File: src/rtl/mem_port_arbiter_pkg.sv
`default_nettype none
// ============================================================================
// mem_port_arbiter_pkg
//   Shared memory-request types and the port-id width rule.
//   Revision: 1.0
// ============================================================================
package mem_port_arbiter_pkg;

  localparam int PHYS_ADDR_W = 21;
  localparam int MEM_DATA_W  = 64;

  typedef logic [PHYS_ADDR_W-1:0] phys_memory_address_t;

  typedef struct packed {
    logic                  write;
    phys_memory_address_t  addr;
    logic [MEM_DATA_W-1:0] wdata;
  } mem_req_t;

  // A single-client arbiter still carries a 1-bit port id.
  function automatic int port_id_w(input int num_ports);
    return (num_ports > 1) ? $clog2(num_ports) : 1;
  endfunction

endpackage
`default_nettype wire

File: src/rtl/port_tag_fifo.sv
`default_nettype none
// ============================================================================
// port_tag_fifo
//   Synchronous FIFO with async reset; explicit count for full/empty.
//   Revision: 1.0
// ============================================================================
module port_tag_fifo #(
  parameter int DEPTH = 4,
  parameter int WIDTH = 2
) (
  input  logic                     clk,
  input  logic                     rst,
  input  logic                     i_push,
  input  logic [WIDTH-1:0]         i_push_data,
  input  logic                     i_pop,
  output logic [WIDTH-1:0]         o_pop_data,
  output logic                     o_full,
  output logic                     o_empty,
  output logic [$clog2(DEPTH):0]   o_count
);

  localparam int PTR_W = $clog2(DEPTH);
  localparam int CNT_W = PTR_W + 1;

  logic [WIDTH-1:0] r_mem [DEPTH];
  logic [PTR_W-1:0] r_wr_ptr;
  logic [PTR_W-1:0] r_rd_ptr;
  logic [CNT_W-1:0] r_count;
  logic             w_do_push;
  logic             w_do_pop;

  assign o_full     = (r_count == CNT_W'(DEPTH));
  assign o_empty    = (r_count == '0);
  assign o_count    = r_count;
  assign o_pop_data = r_mem[r_rd_ptr];

  // A push into a full FIFO is legal only when the head leaves in the same cycle.
  assign w_do_pop  = i_pop & ~o_empty;
  assign w_do_push = i_push & (~o_full | w_do_pop);

  always_ff @(posedge clk) begin
    if (w_do_push) begin
      r_mem[r_wr_ptr] <= i_push_data;
    end
  end

  always_ff @(posedge clk or posedge rst) begin
    if (rst) begin
      r_wr_ptr <= '0;
      r_rd_ptr <= '0;
      r_count  <= '0;
    end else begin
      if (w_do_push) begin
        r_wr_ptr <= r_wr_ptr + 1'b1;
      end
      if (w_do_pop) begin
        r_rd_ptr <= r_rd_ptr + 1'b1;
      end
      case ({w_do_push, w_do_pop})
        2'b10:   r_count <= r_count + 1'b1;
        2'b01:   r_count <= r_count - 1'b1;
        default: r_count <= r_count;
      endcase
    end
  end

endmodule
`default_nettype wire

File: src/rtl/mem_port_arbiter.sv
`default_nettype none
// ============================================================================
// mem_port_arbiter
//   Round-robin N-port memory request arbiter with in-order response routing.
//   Revision: 1.0
// ============================================================================
module mem_port_arbiter
  import mem_port_arbiter_pkg::*;
#(
  parameter int NUM_PORTS       = 2,
  parameter int ADDR_W          = 21,
  parameter int DATA_W          = 64,
  parameter int MAX_OUTSTANDING = 4
) (
  input  logic                              clk,
  input  logic                              reset,
  input  logic [NUM_PORTS-1:0]              up_req_valid,
  output logic [NUM_PORTS-1:0]              up_req_ready,
  input  logic [NUM_PORTS-1:0]              up_req_write,
  input  logic [NUM_PORTS*ADDR_W-1:0]       up_req_addr,
  input  logic [NUM_PORTS*DATA_W-1:0]       up_req_wdata,
  output logic [NUM_PORTS-1:0]              up_rsp_valid,
  output logic [DATA_W-1:0]                 up_rsp_rdata,
  output logic                              dn_req_valid,
  input  logic                              dn_req_ready,
  output logic                              dn_req_write,
  output logic [ADDR_W-1:0]                 dn_req_addr,
  output logic [DATA_W-1:0]                 dn_req_wdata,
  output logic [port_id_w(NUM_PORTS)-1:0]   dn_req_port,
  input  logic                              dn_rsp_valid,
  input  logic [DATA_W-1:0]                 dn_rsp_rdata,
  output logic                              err_orphan_rsp
);

  localparam int PORT_W = port_id_w(NUM_PORTS);
  localparam int CNT_W  = $clog2(MAX_OUTSTANDING) + 1;

  typedef struct packed {
    logic              found;
    logic [PORT_W-1:0] idx;
  } pick_t;

  // Lowest rotational distance from the pointer wins.
  function automatic pick_t rr_pick(input logic [NUM_PORTS-1:0] req,
                                    input logic [PORT_W-1:0]    ptr);
    pick_t res;
    int    best_off;
    int    off;
    res      = '0;
    best_off = NUM_PORTS;
    for (int p = 0; p < NUM_PORTS; p++) begin
      off = (p + NUM_PORTS - int'(ptr)) % NUM_PORTS;
      if (req[p] && (off < best_off)) begin
        best_off  = off;
        res.found = 1'b1;
        res.idx   = PORT_W'(p);
      end
    end
    return res;
  endfunction

  logic                 r_stage_valid;
  logic                 r_stage_write;
  logic [ADDR_W-1:0]    r_stage_addr;
  logic [DATA_W-1:0]    r_stage_wdata;
  logic [PORT_W-1:0]    r_stage_port;
  logic [PORT_W-1:0]    r_rr_ptr;
  logic                 r_err;

  pick_t                w_pick;
  logic                 w_can_accept;
  logic                 w_accept;
  logic [CNT_W-1:0]     w_inflight;
  logic                 w_sel_write;
  logic [ADDR_W-1:0]    w_sel_addr;
  logic [DATA_W-1:0]    w_sel_wdata;
  logic                 w_push;
  logic                 w_pop;
  logic [PORT_W-1:0]    w_head;
  logic                 w_fifo_full;
  logic                 w_fifo_empty;
  logic [CNT_W-1:0]     w_fifo_count;

  // A response popping this cycle deliberately does not free a slot.
  assign w_inflight   = CNT_W'(r_stage_valid) + w_fifo_count;
  assign w_can_accept = (~r_stage_valid | dn_req_ready) &
                        (w_inflight < CNT_W'(MAX_OUTSTANDING));
  assign w_pick       = rr_pick(up_req_valid, r_rr_ptr);
  assign w_accept     = ~reset & w_can_accept & w_pick.found;
  assign up_req_ready = w_accept ? (NUM_PORTS'(1) << w_pick.idx) : '0;

  always_comb begin
    w_sel_write = 1'b0;
    w_sel_addr  = '0;
    w_sel_wdata = '0;
    for (int p = 0; p < NUM_PORTS; p++) begin
      if (w_pick.idx == PORT_W'(p)) begin
        w_sel_write = up_req_write[p];
        w_sel_addr  = up_req_addr[p*ADDR_W +: ADDR_W];
        w_sel_wdata = up_req_wdata[p*DATA_W +: DATA_W];
      end
    end
  end

  always_ff @(posedge clk or posedge reset) begin
    if (reset) begin
      r_stage_valid <= 1'b0;
      r_stage_write <= 1'b0;
      r_stage_addr  <= '0;
      r_stage_wdata <= '0;
      r_stage_port  <= '0;
      r_rr_ptr      <= '0;
    end else if (w_accept) begin
      r_stage_valid <= 1'b1;
      r_stage_write <= w_sel_write;
      r_stage_addr  <= w_sel_addr;
      r_stage_wdata <= w_sel_wdata;
      r_stage_port  <= w_pick.idx;
      r_rr_ptr      <= PORT_W'((int'(w_pick.idx) + 1) % NUM_PORTS);
    end else if (dn_req_ready) begin
      r_stage_valid <= 1'b0;
    end
  end

  assign dn_req_valid = r_stage_valid;
  assign dn_req_write = r_stage_write;
  assign dn_req_addr  = r_stage_addr;
  assign dn_req_wdata = r_stage_wdata;
  assign dn_req_port  = r_stage_port;

  assign w_pop  = dn_rsp_valid & ~w_fifo_empty;
  assign w_push = r_stage_valid & dn_req_ready & (~w_fifo_full | w_pop);

  port_tag_fifo #(
    .DEPTH (MAX_OUTSTANDING),
    .WIDTH (PORT_W)
  ) u_tag_fifo (
    .clk         (clk),
    .rst         (reset),
    .i_push      (w_push),
    .i_push_data (r_stage_port),
    .i_pop       (w_pop),
    .o_pop_data  (w_head),
    .o_full      (w_fifo_full),
    .o_empty     (w_fifo_empty),
    .o_count     (w_fifo_count)
  );

  assign up_rsp_valid = w_pop ? (NUM_PORTS'(1) << w_head) : '0;
  assign up_rsp_rdata = w_pop ? dn_rsp_rdata : '0;

  always_ff @(posedge clk or posedge reset) begin
    if (reset) begin
      r_err <= 1'b0;
    end else if (dn_rsp_valid && w_fifo_empty) begin
      r_err <= 1'b1;
    end
  end

  assign err_orphan_rsp = r_err;

endmodule
`default_nettype wire
File: config.mk
export PLATFORM = asap7
export DESIGN_NAME = mem_port_arbiter
export DESIGN_NICKNAME = d
export VERILOG_FILES = /design/src/rtl/mem_port_arbiter_pkg.sv /design/src/rtl/port_tag_fifo.sv /design/src/rtl/mem_port_arbiter.sv
export SDC_FILE = /design/constraint.sdc
export NUM_CORES = 1
export LEC_CHECK = 0
export BUFFER_PORTS_ARGS = -buffer_cell BUFx2_ASAP7_75t_R
export CELL_PAD_IN_SITES_DETAIL_PLACEMENT = 1
export CELL_PAD_IN_SITES_GLOBAL_PLACEMENT = 2
export CORE_UTILIZATION = 28
export CORNER = BC
export CTS_CLUSTER_SIZE = 24
export DETAILED_ROUTE_END_ITERATION = 8
export GPL_TIMING_DRIVEN = 0
export PLACE_DENSITY_LB_ADDON = 0.1
export SYNTH_ARGS = -nofsm -noshare
export SYNTH_HDL_FRONTEND = slang
export SYNTH_SLANG_ARGS = --single-unit
File: constraint.sdc
# times in ps, capacitances in fF
create_clock -name clk -period 990 [get_ports clk]
set_input_delay 49.5 -clock clk [delete_from_list [all_inputs] [get_ports clk]]
set_output_delay 49.5 -clock clk [all_outputs]
set_load 3 [all_outputs]
Word-level counts from Yosys, hierarchy flattened. Memory sizes are Yosys's and may differ from the RTL's. Cells that the tools add are included.

Bits in registers: 97. Memory bits (writable): 4. Input port bits: 242. Output and inout bits: 157. Memories kept: 1.

Memory list: u_tag_fifo.r_mem (words 4, bits a word 1, rd ports 1, clocked after Yosys merged registers in 0, write ports 1, line port_tag_fifo.sv:25) `logic [WIDTH-1:0] r_mem [DEPTH];`.

Add/subtract/negate cells: 8. $lt $le $gt $ge: 3. Eq/ne operators: 3. Shift operators: 2. Multiplexer cells: 14. Bitwise gates (word level): 17. Reduce and logical (&&, ||, !) cells: 6.

Operator list (number): 2-to-1 mux 64 bit (2); less-than comparator 2 x 32 -> 1 bit (1); 2-to-1 mux 32 bit (1); 2-to-1 mux 21 bit (1); AND 1 bit (10); 2-to-1 mux 2 bit (4); one-hot mux 3 bit (2 select lines) (1); subtractor 2 x 1 -> 3 bit (first input constant) (2); 2-to-1 mux 1 bit (5); adder 2 x 1 -> 2 bit (second input constant) (2); inverter 1 bit (4); nonzero test 2 bit (2); left shift 1 x 1 -> 2 bit (first input constant) (2); adder 1 x 3 -> 3 bit (1); adder 3 x 1 -> 3 bit (second input constant) (1); equality test 3 bit (second input constant) (1); logical AND 1 bit (3); logical NOT 3 bit (1); less-than comparator 2 x 3 -> 1 bit (second input constant) (1); less-than comparator 3 bit (second input constant) (1); bitwise OR 1 bit (3); subtractor 3 x 1 -> 3 bit (second input constant) (1); equality test 2 x 1 -> 1 bit (second input constant) (1); equality test 2 bit (second input constant) (1); adder 1 bit (second input constant) (1).

Longest topological paths before layout. Gate-level depths: netlist of run 1.

Depth in word-level cells: 10. Gate-level depth with buffers: 7. Depth with buffers taken out: 4.

Hierarchy. A second synthesis of run 1 with hierarchy kept.

Cell total of the unflattened synthesis: 768. Area total of the unflattened synthesis: 106.463 µm².

By module, submodules not included: mem_port_arbiter (instances 1, cells each 695, area an instance 96.767 µm²); port_tag_fifo (instances 1, cells each 73, area an instance 9.696 µm²).

Worst setup path before layout of run 1. No wires, ideal clock.

Path type: input to output. Start: input port reset. End: output port up_req_ready[1]. Data arrival time: 405.0 ps. Data required time: 940.5 ps. Setup slack: 535.5 ps. Cell stages on the path: 6. Cells stage by stage: INVx1 -> OA211x2 -> BUFx4f -> BUFx2 -> AND3x1 -> BUFx2.

Longest elaborated chain between the ends: 4.

Ends and longest elaborated chain: from (decl) (line mem_port_arbiter.sv:16) `input logic reset,`; inverter 1 bit (line mem_port_arbiter.sv:89) `assign w_accept = ~reset & w_can_accept & w_pick.found;`; AND 1 bit (2 in a row) (line mem_port_arbiter.sv:89); 2-to-1 mux 2 bit (line mem_port_arbiter.sv:90) `assign up_req_ready = w_accept ? (NUM_PORTS'(1) << w_pick.idx) : '0;`; to (decl) (line mem_port_arbiter.sv:18) `output logic [NUM_PORTS-1:0] up_req_ready,`.

Every way passes these cells.

Worst setup path in the final report of run 1.
Start: input port reset. End: output port up_req_ready[0].

Same word-level chain as after synthesis.

==> impl_metrics.py, run 1 <==
metrics = {
    "cells_and_area": {
        "post_route_cells_drive_above_1_share_pct": 46.7,
        "mostFrequentLayoutCell": "BUFx2_ASAP7_75t_R",
        "fin_nets": 1313,
        "areaGrowthSynthToFinish_pct": 48.2,
        "sequential_area_sq_um": 37.9,
        "multi_input_comb_area_sq_um": 33.4,
        "finalNonFillerCells": 1199,
        "most-common-layout-cells": "452 x BUFx2_ASAP7_75t_R, 98 x INVx1_ASAP7_75t_R, 97 x DFFASRHQNx1_ASAP7_75t_R, 97 x TIEHIx1_ASAP7_75t_R, 90 x AND4x1_ASAP7_75t_R",
        "layout.cell_area.non_filler_sq_um": 120,
        "n_fill_cell": 1970,
        "insertedDiodeCount": 0,
        "postLayoutCoreUtil_pct": 42.4,
    },
    "floorplan": {
        "initial_core_util_pct": 28.6,
        "floorplan.core_area_sq_um": 284,
        "ios": 399,
        "die_width_um": 19.0,
        "floorplan.die.height_um": 19.0,
        "num_rows": 62,
        "dieArea_sq_um": 362,
    },
    "clock_tree": {
        "htree_levels": 3,
        "cts_num_sinks": 101,
        "tritoncts_clock_tree": "done",
        "path_clk_slew_ps": 23,
        "cts-hold-fix-buffers": 0,
        "clk-insertion-delay-late_ps": 51,
        "numCtsBuffers": 9,
        "cts_root_buf": "BUFx4_ASAP7_75t_R",
        "cts.repair.resized": 0,
        "cts_setup_buffers": 0,
        "cts_buffer_depth": 2,
    },
    "synth": {
        "synthDistinctLibCells": 28,
        "avgSynthCellArea_sq_um": 0.144,
        "count_of_mapped_cells_out_of_synthesis": 565,
        "synth.cell_area_sq_um": 81.2,
        "synth_seq_area_share_pct": 46.7,
        "synth_seq_cells": 101,
        "dominantRegCellSynth": "DFFASRHQNx1_ASAP7_75t_R",
        "ys.warnings.count": 1,
        "synth_async_sr_flop_share_pct": 96.0,
    },
    "worst_setup_path": {
        "setup.worst_path.start": "reset",
        "ff2ff_setup_slack_ps": 751,
        "cp.required_ps": 941,
        "critical_path.endpoint_type": "primary output",
        "worst_setup_path_start_kind": "input pin",
        "path_max_fanout": 37,
        "worst_path_most_repeated_cell": "BUFx2_ASAP7_75t_R",
        "reg2regPathDepth": 7,
        "crit_path_end": "up_req_ready[0]",
        "timing.critical_path.arrival_ps": 266,
        "path_class": "in2out",
        "timing.rr.start": "u_tag_fifo.o_count[1]",
        "crit_path_cell_trace": "BUFx2 > INVx2 > BUFx16f > OA211x2 > BUFx4f > AND3x2 > BUFx2 > BUFx2",
        "critical_path.max_stage_delay_ps": 34,
        "timing.critical_path.slowest_stage_cell": "AND3x2_ASAP7_75t_R",
        "critical_path.reg2reg.endpoint": "dn_req_addr[9]",
    },
    "sta": {
        "clock-skew-final_ps": 4.41,
        "fin_crit_sh_pct": 31.8,
        "fmax_mhz": 3170,
        "period_needed_ps": 315,
        "fin_hold_ws_ps": 8.84,
        "totalNegativeSetupSlack_ps": 0,
        "maxSlewViolCount": 0,
        "setup_viol_count_final": 0,
        "max_slew.worst_pin.slew_ps": 88.5,
        "timing.final.ws_setup_ps": 675,
        "final_hold_violation_count": 0,
        "maxSlewHeadroom_pct": 72.4,
        "grt_setup_unrepaired": "no",
    },
    "placed_design": {
        "gp_routability_congestion": 0.595,
        "post_detailed_placement_cell_area_sq_um": 119,
        "post-place-cells": 1184,
        "detail_placement_hpwl_um": 2550,
        "io_buffer_count": 397,
        "pre_cts_slack_ps": 675,
    },
    "grt": {
        "grt_max_degree": 40,
        "grt_util_all_layers_pct": 10.2,
        "grt_pass1_wl_um": 4560,
        "grt_pass1_vias": 7705,
        "grt_remaining_overflow": 0,
    },
    "flow_run": {
        "maxCapViolCount": 0,
    },
    "pwr": {
        "ir_worst_vdd_mv": 1.30,
        "leak_pwr_nw": 56.3,
        "p_total_uw": 776,
        "power.density_nw_per_um2": 6450,
    },
    "route": {
        "detail_route.first_pass.iterations": 4,
        "average_wire_length_per_cell_after_detail_routing_um": 2.63,
        "via_count": 8148,
        "detailedRoute.firstIterationViolations": 309,
        "antenna_violating_nets_post_route": 0,
        "vias_per_cell": 6.80,
        "finalWirelength_um": 3160,
        "drc": 0,
    },
    "min_path": {
        "timing.hold.worst.class": "in2async",
    },
    "run_status": {
        "run_status": "finished, final reports clean",
    },
}
[power by group]
part	internal [mW]	switching, mW
logic	0.188	0.239
registers	0.233	0.0230
clock network	0.0383	0.0548
[worst min path at each step]
stage / end / depth (start not counted)
after floorplan: u_tag_fifo.r_mem[0] / 1
after global placement: u_tag_fifo.r_mem[0] / 1
after detailed placement: u_tag_fifo.r_mem[0] / 1
after CTS: dn_req_addr[14] / 2
after global routing: dn_req_addr[15] / 2
final: dn_req_addr[2] / 2
[layer usage]
layer | global-route usage, % | wire (um)
M7 | 0 | 0
M6 | 0 | 4
M5 | 6.69 | 339
M4 | 6.55 | 453
M3 | 16.2 | 1190
M2 | 21.9 | 1170
[cell families after synthesis]
| logic type | Yosys count | share of synthesized area [%] |
|---|---|---|
| compound gates | 112 | 18.8 |
| xor+xnor | 5 | 0.988 |
| buf+inv | 167 | 12.0 |
| other cells | 1 | 0.0539 |
| simple gates | 179 | 21.4 |
| flops | 101 | 46.7 |
[critical path, delay by kind of cell]
kind	cells	cell delay, ps
AND/OR/NAND/NOR	1	34
buffers and inverters	6	142
AO/OA/AOI/OAI	1	25
[layout make-up]
cell class | instances | share of cell area (%)
plain buffers | 68 | 4.52
tie cells | 97 | 3.53
clock buffers | 11 | 1.15
clock inverters | 4 | 0.291
multi-input cells | 296 | 27.8
inverters | 99 | 3.61
flip-flops and latches | 101 | 31.5
repair buffers | 399 | 24.6
well taps | 124 | 3.00
[registers in the layout, summed over array words and instances (netlist names)]
signal / flops
err_orphan_rsp: 1
u_tag_fifo.r_wr_ptr: 2
r_rr_ptr: 1
dn_req_write: 1
dn_req_wdata: 64
dn_req_addr: 21
dn_req_port: 1
u_tag_fifo.r_mem: 4
dn_req_valid: 1
u_tag_fifo.o_count: 3
u_tag_fifo.r_rd_ptr: 2
[cells in the mapped netlist (all sizes together), types with 2 or more instances]
cell       count  area [sq um]
NAND2          5         0.496
AND2           4         0.350
AOI21          6         0.700
XNOR2          5         0.802
INV           99          4.33
AO21          11         0.962
BUF           68          5.44
OA21           2         0.204
OA211          4         0.467
OR2            2         0.175
NOR2           5         0.437
AO221         86          12.5
AND4          90          9.19
AND3          67          5.88
NAND3          4         0.642
DFFHQN         4          1.17
DFFASRHQN     97          36.8
(Power assumes the default switching activity.)
==> run 2: changes to the inputs <==
Settings changed: ABC_AREA from default to 1, CORE_UTILIZATION 28 to 25.
Clock period 990 ps to 280 ps, I/O delays scaled along.
==> run 2 against run 1 <==
Design area grew 35%. Via count grew 25%. Largest cell class is now buffers. Register-to-register slack lost 720 ps. Area after synthesis grew 19%. Non-clock buffer count grew 347. Cell count grew 45%. Critical path type is now reg2out. Hold slack lost 4.4 ps. Setup slack lost 650 ps.
==> impl_metrics.py, run 2 <==
metrics = {
    "worst_setup_path": {
        "worst_setup_path_start_kind": "flip-flop",
        "timing.critical_path.arrival_ps": 243,
        "setup.worst_path.start": "u_tag_fifo.o_count[1]",
        "path_class": "reg2out",
        "ff2ff_setup_slack_ps": 30,
        "timing.rr.start": "u_tag_fifo.o_count[0]",
        "cp.required_ps": 266,
        "critical_path.endpoint_type": "primary output",
        "path_max_fanout": 10,
    },
    "clock_tree": {
        "numCtsBuffers": 9,
        "cts_root_buf": "BUFx4_ASAP7_75t_R",
        "tritoncts_clock_tree": "done",
        "path_clk_slew_ps": 24,
        "htree_levels": 3,
        "cts_buffer_depth": 2,
        "clk-insertion-delay-late_ps": 52,
        "cts_num_sinks": 101,
    },
    "sta": {
        "max_slew.worst_pin.slew_ps": 131,
        "final_hold_violation_count": 0,
        "fmax_mhz": 3890,
        "period_needed_ps": 257,
        "setup_viol_count_final": 0,
        "totalNegativeSetupSlack_ps": 0,
        "clock-skew-final_ps": 3.57,
        "grt_setup_unrepaired": "no",
        "maxSlewHeadroom_pct": 59.0,
        "maxSlewViolCount": 0,
        "fin_crit_sh_pct": 91.7,
    },
    "floorplan": {
        "die_width_um": 21.7,
        "initial_core_util_pct": 25.4,
        "floorplan.core_area_sq_um": 382,
        "ios": 399,
        "num_rows": 72,
        "dieArea_sq_um": 470,
        "floorplan.die.height_um": 21.7,
    },
    "cells_and_area": {
        "n_fill_cell": 2770,
        "areaGrowthSynthToFinish_pct": 67.8,
        "finalNonFillerCells": 1743,
        "sequential_area_sq_um": 37.9,
        "insertedDiodeCount": 0,
        "largest_register_ff_count": 64,
        "postLayoutCoreUtil_pct": 42.5,
        "most-common-layout-cells": "806 x BUFx2_ASAP7_75t_R, 180 x OAI21x1_ASAP7_75t_R, 99 x INVx1_ASAP7_75t_R, 97 x DFFASRHQNx1_ASAP7_75t_R, 97 x TIEHIx1_ASAP7_75t_R",
        "post_route_cells_drive_above_1_share_pct": 57.1,
        "fin_nets": 1836,
        "mostFrequentLayoutCell": "BUFx2_ASAP7_75t_R",
        "multi_input_comb_area_sq_um": 49.7,
    },
    "synth": {
        "synth_seq_cells": 101,
        "top_cell_type_s_share_of_synthesized_area_pct": 37.9,
        "synth_top_cells_by_count": "180 x OAI21x1_ASAP7_75t_R, 100 x INVx1_ASAP7_75t_R, 97 x DFFASRHQNx1_ASAP7_75t_R, 88 x AOI21x1_ASAP7_75t_R, 87 x AND3x1_ASAP7_75t_R",
        "synthDominantAreaCellType": "DFFASRHQNx1_ASAP7_75t_R",
        "synth.cell_area_sq_um": 96.9,
        "synth_most_common_cell": "OAI21x1_ASAP7_75t_R",
        "ys.warnings.count": 1,
        "dominantRegCellSynth": "DFFASRHQNx1_ASAP7_75t_R",
        "count_of_mapped_cells_out_of_synthesis": 736,
        "synthDistinctLibCells": 24,
        "avgSynthCellArea_sq_um": 0.132,
        "synth_seq_area_share_pct": 39.2,
        "synth_async_sr_flop_share_pct": 96.0,
        "synth.area.top_cells": "DFFASRHQNx1_ASAP7_75t_R 38%, OAI21x1_ASAP7_75t_R 22%, AOI21x1_ASAP7_75t_R 11%, AND3x1_ASAP7_75t_R 7.9%, AND2x2_ASAP7_75t_R 6.1%",
    },
    "placed_design": {
        "post-place-cells": 1375,
        "io_buffer_count": 397,
        "detail_placement_hpwl_um": 2760,
        "gp_routability_congestion": 0.547,
    },
    "grt": {
        "grt_max_degree": 36,
        "global_route.usage.m3_pct": 16.5,
        "grt_pass1_wl_um": 5420,
        "grt_util_all_layers_pct": 9.09,
        "grt_pass1_vias": 9863,
        "grt_remaining_overflow": 0,
        "grt-busiest-layer": "M2",
        "grt_use_m2_pct": 19.9,
        "groute.layer.m4.usage_pct": 4.86,
    },
    "route": {
        "antenna_violating_nets_post_route": 0,
        "vias_per_cell": 5.84,
        "detail_route.first_pass.iterations": 4,
        "finalWirelength_um": 3560,
        "drc": 0,
        "detailedRoute.firstIterationViolations": 157,
        "average_wire_length_per_cell_after_detail_routing_um": 2.04,
        "via_count": 10178,
    },
    "pwr": {
        "power.density_nw_per_um2": 23500,
        "leak_pwr_nw": 81.6,
        "ir_worst_vdd_mv": 4.88,
    },
    "run_status": {
        "run_status": "finished, final reports clean",
    },
    "flow_run": {
        "maxCapViolCount": 0,
    },
    "min_path": {
        "timing.hold.worst.class": "in2reg",
        "holdCritStartpoint": "up_req_wdata[64]",
    },
}
## run 2: path summary, 6_finish.rpt
| path | end | cells past startpoint |
|---|---|---|
| min in group asynchronous | dn_req_wdata[41] | 4 |
| hold reg to reg | u_tag_fifo.r_mem[2] | 2 |
| setup / recovery | up_rsp_rdata[10] | 7 |
| setup reg to reg | dn_req_addr[0] | 10 |
| max in group asynchronous | dn_req_addr[17] | 5 |
| hold / removal | dn_req_wdata[0] | 6 |
## run 2: metal layers
layer	share of wire, %	routed length (um)
M6	0	0
M7	0	0
M2	40	1410
M5	5.8	206
M3	43	1530
M4	11	408
## run 2: cell families after synthesis
| family | synth area share (%) |
|---|---|
| compound gates | 33.5 |
| simple gates | 16.6 |
| buf+inv | 9.71 |
| flops | 39.2 |
| xor+xnor | 0.993 |
| other cells | 0.0451 |
## run 2: cell type report
type / count / area share (%)
clock inverters: 2 / 0.108
multi-input cells: 468 / 30.6
tie cells: 97 / 2.61
inverters: 103 / 2.81
flip-flops and latches: 101 / 23.3
well taps: 144 / 2.58
repair buffers: 752 / 34.0
clock buffers: 14 / 1.01
plain buffers: 62 / 2.95
## run 2: repair_timing
action                                  CTS  global route
pin swaps                                 1             0
endpoints found under the setup margin   52             1
hold buffers                            280            72
setup buffers                             1             0
gates resized for setup                   4             0
hold endpoints to repair                120            51
gates cloned                              0             0
## run 2: per-stage QoR
stage,hold slack (ps),power [mW],cell area [sq um],setup WS [ps]
after floorplan,16.3,2.53,101,79.0
after global placement,30.1,3.12,134,3.93
after detailed placement,30.2,3.13,135,35.2
after CTS,-28.7,3.78,157,1.81
after global routing,0.690,4.00,163,5.76
final,4.46,3.83,163,23.2
## run 2: critical path, stage by stage, from the launching register on
cell,delay (ps)
DFFASRHQNx1_ASAP7_75t_R,55
NAND2x2_ASAP7_75t_R,17
OAI21x1_ASAP7_75t_R,18
INVx2_ASAP7_75t_R,11
BUFx2_ASAP7_75t_R,24
BUFx2_ASAP7_75t_R,26
AND2x2_ASAP7_75t_R,20
BUFx2_ASAP7_75t_R,17
## run 2: power breakdown
group          leakage (nW)  switching [mW]  internal [mW]  total [mW]
clock network          1.44           0.192          0.147       0.338
registers              11.6           0.105          0.881       0.986
logic                  68.6            1.41           1.09        2.50
==> run 3: changes to the inputs <==
Settings changed: CORE_ASPECT_RATIO from default to 1.5, CTS_CLUSTER_DIAMETER from default to 8.
==> run 3 against run 2 <==
Clock power is 12% higher. Sequential power about the same. Non-clock buffer count down 62. Critical path type unchanged. Largest power group unchanged.
==> impl_metrics.py, run 3 (synthesis results as in run 2) <==
metrics = {
    "run_status": {
        "run_status": "finished, final reports clean",
    },
    "clock_tree": {
        "clk-insertion-delay-late_ps": 44,
        "path_clk_slew_ps": 15,
        "cts_num_sinks": 101,
        "tritoncts_clock_tree": "done",
        "numCtsBuffers": 9,
        "htree_levels": 3,
        "cts_buffer_depth": 2,
        "cts_root_buf": "BUFx8_ASAP7_75t_R",
    },
    "route": {
        "drc": 0,
        "antenna_violating_nets_post_route": 0,
        "finalWirelength_um": 3470,
        "vias_per_cell": 5.64,
        "average_wire_length_per_cell_after_detail_routing_um": 2.02,
        "via_count": 9671,
        "detailedRoute.firstIterationViolations": 179,
        "detail_route.first_pass.iterations": 2,
    },
    "sta": {
        "max_slew.worst_pin.slew_ps": 115,
        "setup_viol_count_final": 0,
        "final_hold_violation_count": 0,
        "fin_hold_ws_ps": 1.08,
        "clock-skew-final_ps": 2.43,
        "totalNegativeSetupSlack_ps": 0,
        "maxSlewHeadroom_pct": 64.1,
        "period_needed_ps": 258,
        "fmax_mhz": 3880,
        "grt_setup_unrepaired": "no",
        "fin_crit_sh_pct": 92.1,
        "maxSlewViolCount": 0,
    },
    "floorplan": {
        "ios": 399,
        "floorplan.core_area_sq_um": 385,
        "die_width_um": 18.1,
        "num_rows": 89,
        "floorplan.die.height_um": 26.1,
        "initial_core_util_pct": 25.1,
        "dieArea_sq_um": 472,
    },
    "worst_setup_path": {
        "worst_setup_path_start_kind": "flip-flop",
        "reg2regPathDepth": 10,
        "timing.critical_path.arrival_ps": 244,
        "cp.required_ps": 266,
        "path_max_fanout": 19,
        "path_class": "reg2out",
        "timing.rr.start": "u_tag_fifo.o_count[0]",
        "critical_path.reg2reg.endpoint": "dn_req_addr[0]",
        "critical_path.endpoint_type": "primary output",
        "ff2ff_setup_slack_ps": 37,
    },
    "grt": {
        "grt_pass1_vias": 9980,
        "grt_max_degree": 37,
        "grt_pass1_wl_um": 5310,
        "grt_remaining_overflow": 0,
        "grt_util_all_layers_pct": 8.93,
    },
    "pwr": {
        "ir_worst_vdd_mv": 5.10,
        "power.density_nw_per_um2": 23100,
        "leak_pwr_nw": 79.3,
    },
    "placed_design": {
        "gp_routability_congestion": 0.547,
        "detail_placement_hpwl_um": 2740,
        "io_buffer_count": 397,
    },
    "min_path": {
        "worstHoldEndpoint": "dn_req_valid",
        "holdCritStartpoint": "dn_req_ready",
        "holdPathStages": 4,
        "timing.hold.worst.class": "in2reg",
    },
    "flow_run": {
        "maxCapViolCount": 0,
    },
    "cells_and_area": {
        "mostFrequentLayoutCell": "BUFx2_ASAP7_75t_R",
        "fin_nets": 1774,
        "postLayoutCoreUtil_pct": 41.4,
        "post_route_cells_drive_above_1_share_pct": 55.3,
        "areaGrowthSynthToFinish_pct": 64.5,
        "largest_register_ff_count": 64,
        "most-common-layout-cells": "742 x BUFx2_ASAP7_75t_R, 180 x OAI21x1_ASAP7_75t_R, 99 x INVx1_ASAP7_75t_R, 97 x DFFASRHQNx1_ASAP7_75t_R, 97 x TIEHIx1_ASAP7_75t_R",
        "insertedDiodeCount": 0,
    },
}
-- run 3: routing by layer --
metal	vias to the layer above	wire (um)	GRT usage [%]
M7	-	0	0
M6	0	0	0
M5	0	168	3.27
M4	157	457	4.91
M3	542	1580	17.6
M2	5055	1260	18.1
M1	3917	-	-
-- run 3: metrics by stage --
stage / instances / area (sq um) / total power [mW] / setup WS [ps]
finish: 1714 / 159 / 3.68 / 22.0
global route: 1714 / 159 / 3.85 / 0.416
CTS: 1711 / 159 / 3.72 / 3.05
detailed placement: 1409 / 136 / 3.13 / 39.2
global placement: 1407 / 135 / 3.12 / -2.46
floorplan: 832 / 101 / 2.53 / 79.0
-- run 3: how the worst max path moves through the flow --
stage / startpoint / endpoint / slack [ps] / cells after the start
after floorplan: u_tag_fifo.o_count[0] / dn_req_addr[10] / 79 / 9
after global placement: reset / dn_req_wdata[13] / -2 / 2
after detailed placement: r_rr_ptr / up_req_ready[0] / 39 / 6
after CTS: u_tag_fifo.o_count[2] / up_rsp_rdata[0] / 3 / 7
after global routing: r_rr_ptr / up_req_ready[1] / 0.4 / 6
final: r_rr_ptr / up_req_ready[1] / 22 / 6
-- run 3: repair_timing --
action / 4_1_cts / 5_1_grt
pin swaps: 0 / 1
gates resized for setup: 3 / 0
setup endpoints to repair: 7 / 51
endpoints found under the hold margin: 118 / 14
hold buffers: 287 / 2
setup buffers: 0 / 2
-- run 3: power breakdown --
group	switching (mW)	internal [mW]	total [mW]	leakage (nW)
sequential	0.105	0.884	0.989	11.6
clock	0.205	0.173	0.378	1.85
combinational	1.36	0.954	2.32	65.8
-- run 3: critical path, cell delays in order (launching register included) --
cell,delay (ps)
DFFASRHQNx1_ASAP7_75t_R,50
NAND2x2_ASAP7_75t_R,23
NAND2x2_ASAP7_75t_R,19
BUFx2_ASAP7_75t_R,44
INVx1_ASAP7_75t_R,22
AND2x2_ASAP7_75t_R,19
BUFx2_ASAP7_75t_R,17
-- run 3: final cells by class --
class                      instances  area (sq um)
buffer                            62          4.78
clock buffer                      10          1.75
clock inverter                     5         0.437
fill                            2824           226
inverter                         103          4.56
multi-input combinational        468          49.7
sequential                       101          37.9
tap                              178          5.19
tie                               97          4.24
timing repair buffer             690          50.8
